--- src/rtl/uart_rx_fifo.sv ---
// uart_rx_fifo: 16x-oversampled UART receiver feeding a first-word-fall-through byte FIFO
module uart_rx_fifo #(
    parameter int N_BITS     = 8,
    parameter int SB_TICK    = 16,
    parameter int FIFO_DEPTH = 4,
    parameter int NB_PTR     = 2
) (
    input  logic              clock_i,
    input  logic              reset_i,
    input  logic              s_tick,
    input  logic              rx,
    input  logic              pop_i,
    input  logic              clear_err_i,
    output logic [N_BITS-1:0] dout,
    output logic              empty_o,
    output logic              full_o,
    output logic              rx_done_tick,
    output logic              frame_err_o,
    output logic              overrun_o
);
    localparam int NB_N = (N_BITS > 1) ? $clog2(N_BITS) : 1;

    typedef enum logic [4:0] {
        IDLE      = 5'b00001,
        START     = 5'b00010,
        DATA      = 5'b00100,
        STOP      = 5'b01000,
        WAIT_IDLE = 5'b10000
    } state_t;

    state_t            state_q, state_d;
    logic              rx_meta_q, rx_s_q;
    logic [3:0]        s_q, s_d;
    logic [NB_N-1:0]   n_q, n_d;
    logic [N_BITS-1:0] b_q, b_d;
    logic [N_BITS-1:0] mem_q [FIFO_DEPTH];
    logic [N_BITS-1:0] mem_d [FIFO_DEPTH];
    logic [NB_PTR-1:0] wr_ptr_q, wr_ptr_d, rd_ptr_q, rd_ptr_d;
    logic [NB_PTR:0]   cnt_q, cnt_d;
    logic              rx_done_q, frame_err_q, frame_err_d, overrun_q, overrun_d;
    logic              stop_ok, set_fe, set_ov, push, pop, full;

    always_comb begin
        state_d = state_q;
        s_d     = s_q;
        n_d     = n_q;
        b_d     = b_q;
        stop_ok = 1'b0;
        set_fe  = 1'b0;
        case (state_q)
            IDLE: if (!rx_s_q) begin
                s_d     = '0;
                state_d = START;
            end
            START: if (s_tick) begin
                if (s_q == 4'd7) begin
                    // A line that is high again at mid start bit was only a glitch
                    if (rx_s_q) state_d = IDLE;
                    else begin
                        s_d     = '0;
                        n_d     = '0;
                        state_d = DATA;
                    end
                end else s_d = s_q + 4'd1;
            end
            DATA: if (s_tick) begin
                if (s_q == 4'd15) begin
                    s_d = '0;
                    b_d = {rx_s_q, b_q[N_BITS-1:1]};
                    if (n_q == NB_N'(N_BITS - 1)) state_d = STOP;
                    else n_d = n_q + 1'b1;
                end else s_d = s_q + 4'd1;
            end
            STOP: if (s_tick) begin
                if (s_q == 4'(SB_TICK - 1)) begin
                    s_d     = '0;
                    stop_ok = rx_s_q;
                    set_fe  = !rx_s_q;
                    state_d = rx_s_q ? IDLE : WAIT_IDLE;
                end else s_d = s_q + 4'd1;
            end
            WAIT_IDLE: if (rx_s_q) state_d = IDLE;
            default: state_d = IDLE;
        endcase
    end

    // A pop on the decision cycle frees the head slot, so a full FIFO still accepts the byte
    always_comb begin
        full        = cnt_q == (NB_PTR + 1)'(FIFO_DEPTH);
        pop         = pop_i && (cnt_q != '0);
        push        = stop_ok && (!full || pop);
        set_ov      = stop_ok && full && !pop;
        mem_d       = mem_q;
        if (push) mem_d[wr_ptr_q] = b_q;
        wr_ptr_d    = wr_ptr_q + NB_PTR'(push);
        rd_ptr_d    = rd_ptr_q + NB_PTR'(pop);
        cnt_d       = cnt_q + (NB_PTR + 1)'(push) - (NB_PTR + 1)'(pop);
        frame_err_d = set_fe || (frame_err_q && !clear_err_i);
        overrun_d   = set_ov || (overrun_q && !clear_err_i);
    end

    always_ff @(posedge clock_i) begin
        if (!reset_i) begin
            rx_meta_q   <= 1'b1;
            rx_s_q      <= 1'b1;
            state_q     <= IDLE;
            s_q         <= '0;
            n_q         <= '0;
            b_q         <= '0;
            mem_q       <= '{default: '0};
            wr_ptr_q    <= '0;
            rd_ptr_q    <= '0;
            cnt_q       <= '0;
            rx_done_q   <= 1'b0;
            frame_err_q <= 1'b0;
            overrun_q   <= 1'b0;
        end else begin
            rx_meta_q   <= rx;
            rx_s_q      <= rx_meta_q;
            state_q     <= state_d;
            s_q         <= s_d;
            n_q         <= n_d;
            b_q         <= b_d;
            mem_q       <= mem_d;
            wr_ptr_q    <= wr_ptr_d;
            rd_ptr_q    <= rd_ptr_d;
            cnt_q       <= cnt_d;
            rx_done_q   <= push;
            frame_err_q <= frame_err_d;
            overrun_q   <= overrun_d;
        end
    end

    assign dout         = mem_q[rd_ptr_q];
    assign empty_o      = cnt_q == '0;
    assign full_o       = full;
    assign rx_done_tick = rx_done_q;
    assign frame_err_o  = frame_err_q;
    assign overrun_o    = overrun_q;
endmodule

--- config.mk ---
export PLATFORM = ihp-sg13g2
export DESIGN_NAME = uart_rx_fifo
export DESIGN_NICKNAME = d
export VERILOG_FILES = /design/src/rtl/uart_rx_fifo.sv
export SDC_FILE = /design/constraint.sdc
export NUM_CORES = 1
export LEC_CHECK = 0
export ABC_CLOCK_PERIOD_IN_PS = 1400
export BUFFER_PORTS_ARGS = -buffer_cell sg13g2_buf_2
export CAP_MARGIN = 20
export CORE_AREA = 20 20 123 126
export CTS_CLUSTER_SIZE = 8
export DETAILED_ROUTE_END_ITERATION = 8
export DIE_AREA = 0 0 143 146
export PLACE_DENSITY_LB_ADDON = 0.2
export SLEW_MARGIN = 10
export SYNTH_ARGS = -nofsm -noshare
export SYNTH_HDL_FRONTEND = slang
export SYNTH_SLANG_ARGS = --single-unit
--- constraint.sdc ---
create_clock -name clock_i -period 1.4 [get_ports clock_i]
set_input_delay 0 -clock clock_i [delete_from_list [all_inputs] [get_ports clock_i]]
set_output_delay 0 -clock clock_i [all_outputs]
set_load 0.02 [all_outputs]
==> results.yml <==
outcome:
  status: "finished with violations"
  violations: "max-fanout violations"
logic_synthesis:
  synth_commonest_cells: "dfrbpq_1 (64), and2_1 (49), mux2_1 (46)"
  ys_seq_area_share_pct: 49.6
  ys.warnings.count: 1
  synthCells: 334
  synth_cell_type_count: 34
  synthXorXnorAreaFrac_pct: 0.919
  yosysMostFrequentCell: "dfrbpq_1"
  synth-simple-area-share_pct: 20.7
  avgSynthCellArea_um2: 18.9
  mappedNetlistArea_um2: 6320
  yosysTopAreaCellShare_pct: 49.6
  synthFlopType: "dfrbpq_1"
  ys_seq_elements: 64
  yosysTopAreaCell: "dfrbpq_1"
  synth_comb_area_leader: "simple AND/OR/NAND/NOR gates"
  synth_compound_area_share_pct: 6.06
  synth.mux.area_fraction_pct: 18.4
  synthTopCellsByArea: "dfrbpq_1 (50%), mux2_1 (13%), and2_1 (7.0%)"
grt:
  grt.total_usage_pct: 7.27
  grt_pass1_wl_um: 17100
  grt-ovfl-total: 0
  grt_pass1_vias: 2740
  antenna_found_initial: 0
  grt_max_degree: 17
cells_and_area:
  postLayoutCoreUtil_pct: 71.6
  fillers: 475
  diodes: 0
  design_area_um2: 7500
  drive_above_1_share_pct: 11.3
  area_growth_pct: 18.8
  nNetsFinal: 461
cts:
  clockBufferDepth: 2
  cts_root_buffer: "buf_4"
  tritoncts: "built"
  clock-sinks: 64
  clkTransAtPathRegs_ns: 0.03
  cts_made_buffers: 17
  htree_levels: 4
  clk_latency_ns: 0.33
floorplan:
  taps: 0
  start_util_pct: 60.2
  die_w_um: 143
  core_um2: 10500
  fp-row-count: 27
  io_pins: 19
  die_area_um2: 20900
  fp.dieH_um: 146
detailed_routing:
  wire_per_inst_um: 23.1
  top_layer_used: "Metal4"
  wl_metal2_um: 5580
  drc: 0
  detail_route.wirelength_um: 10500
  vias: 2702
  metal3WireLength_um: 4580
  drtPass1Iterations: 4
  metal4WireLength_um: 310
  ant_nets: 0
  drtIter0Drc: 192
  viasPerCell: 5.96
worst_setup_path:
  crit_start: "s_q[0]"
  path_class: "reg2reg"
  worstRegToRegCells: 6
  reg2reg_from: "s_q[0]"
  r2r_end: "mem_q[9]"
  required_ns: 1.61
  regToRegSetupSlack_ns: 0.06
  endpoint: "mem_q[9]"
  worstPathMaxFanout: 8
  arrival_ns: 1.55
  start_kind: "flop"
  worstSetupEndpointType: "flop"
sta:
  fmax_ghz: 0.746
  worstMarginPinSlew_ns: 0.299
  post-route-min-period_ns: 1.34
  hold_violations: 0
  rsz0062_at_grt: "yes"
  fin_crit_sh_pct: 95.8
  fin_skew_ns: 0.00331
  final_max_slew_viol_count: 0
  drv_fanout: 1
  tns_ns: 0
  holdWs_ns: 0.208
  slew_headroom_pct: 88.1
  setup_viol: 0
power_and_ir_drop:
  powerDensity_nw_per_um2: 526
  p_leak_nw: 227
  total_power_w: 0.00394
  max-vdd-ir-drop_mv: 10.1
min_path:
  hold_class: "in2reg"
placement:
  place_hpwl_um: 7630
  routabilityCongestion: 0.494
  placed_area_um2: 6990
  numPortBuffers: 18
job:
  maxCapViolCount: 0
-- how the worst min path moves through the flow --
stage	startpoint	endpoint	slack, ns	cells after the start
detailed placement	rx	rx_meta_q	0.17	2
floorplan	rx	rx_meta_q	0.1	1
global placement	rx	rx_meta_q	0.17	2
CTS	rx	rx_meta_q	0.19	3
global route	rx	rx_meta_q	0.20	3
finish	rx	rx_meta_q	0.21	3
-- cell type report --
class	instances	area (µm²)	area share [%]
Sequential cell	64	3140	41.8
Multi-Input combinational cell	239	2910	38.8
Timing Repair Buffer	58	541	7.21
Clock buffer	17	392	5.22
Tie cell	64	464	6.19
Inverter	11	61.7	0.822
-- report_power, final --
part | internal (W) | switching [W]
registers | 0.00247 | 0.00000321
clock network | 0.000859 | 0.000492
logic | 0.0000407 | 0.0000780
total | 0.00337 | 0.000573
-- layer usage --
layer   GRT usage [%]  vias up
Metal5              0        -
Metal4              0        0
Metal3           11.4       68
Metal2           18.3     1225
Metal1              -     1409
-- cells by family after synthesis --
group | Yosys count
mux | 55
simple gates | 142
compound gates | 38
xor+xnor | 4
flops | 64
buf+inv | 30
other cells | 1
-- state kept, by name, indices dropped and copies added, names as in the netlist --
| name | flops |
|---|---|
| mem_q | 32 |
| wr_ptr_q | 2 |
| cnt_q | 3 |
| b_q | 8 |
| frame_err_o | 1 |
| state_q | 5 |
| rd_ptr_q | 2 |
| n_q | 3 |
| rx_meta_q | 1 |
| s_q | 4 |
| rx_done_tick | 1 |
| rx_s_q | 1 |
| overrun_o | 1 |
-- critical path: stages, from the launching register on --
cell and delay (ns):
dfrbpq_1 0.22, and4_1 0.22, and4_2 0.23, nand4_1 0.14
buf_4 0.15, mux2_1 0.16, and2_1 0.09
-- metrics by stage --
step / cells / setup slack (ns)
final: 453 / 0.0593
after global routing: 453 / -0.0103
after CTS: 452 / 0.0306
after detailed placement: 430 / 0.0527
after global placement: 430 / 0.0981
after floorplan: 397 / 0.114
-- what timing repair did --
action / CTS / global route
setup buffers: 0 / 1
resized for setup: 0 / 7
hold buffers: 5 / 0
setup endpoints to repair: 0 / 35
hold endpoints to repair: 7 / 0
-- placed cells by master (no fill, tap or decap), drive strengths merged --
cell,netlist,routed
nand3b,2,2
nand2b,12,12
a221oi,4,4
nor4,6,6
dlygate4sd3,0,5
tiehi,1,64
inv,11,11
nor2,21,21
and4,2,2
and3,2,2
nand3,9,9
xnor2,3,3
and2,49,49
o21ai,16,16
xor2,1,1
or3,1,1
nand4,7,7
buf,19,70
a21oi,12,12
nor2b,6,6
nor3,14,14
dfrbpq,64,64
a22oi,3,3
nand2,10,10
or2,1,1
mux4,8,8
a21o,3,3
mux2,47,47
Power figures use the tool's default switching activity.
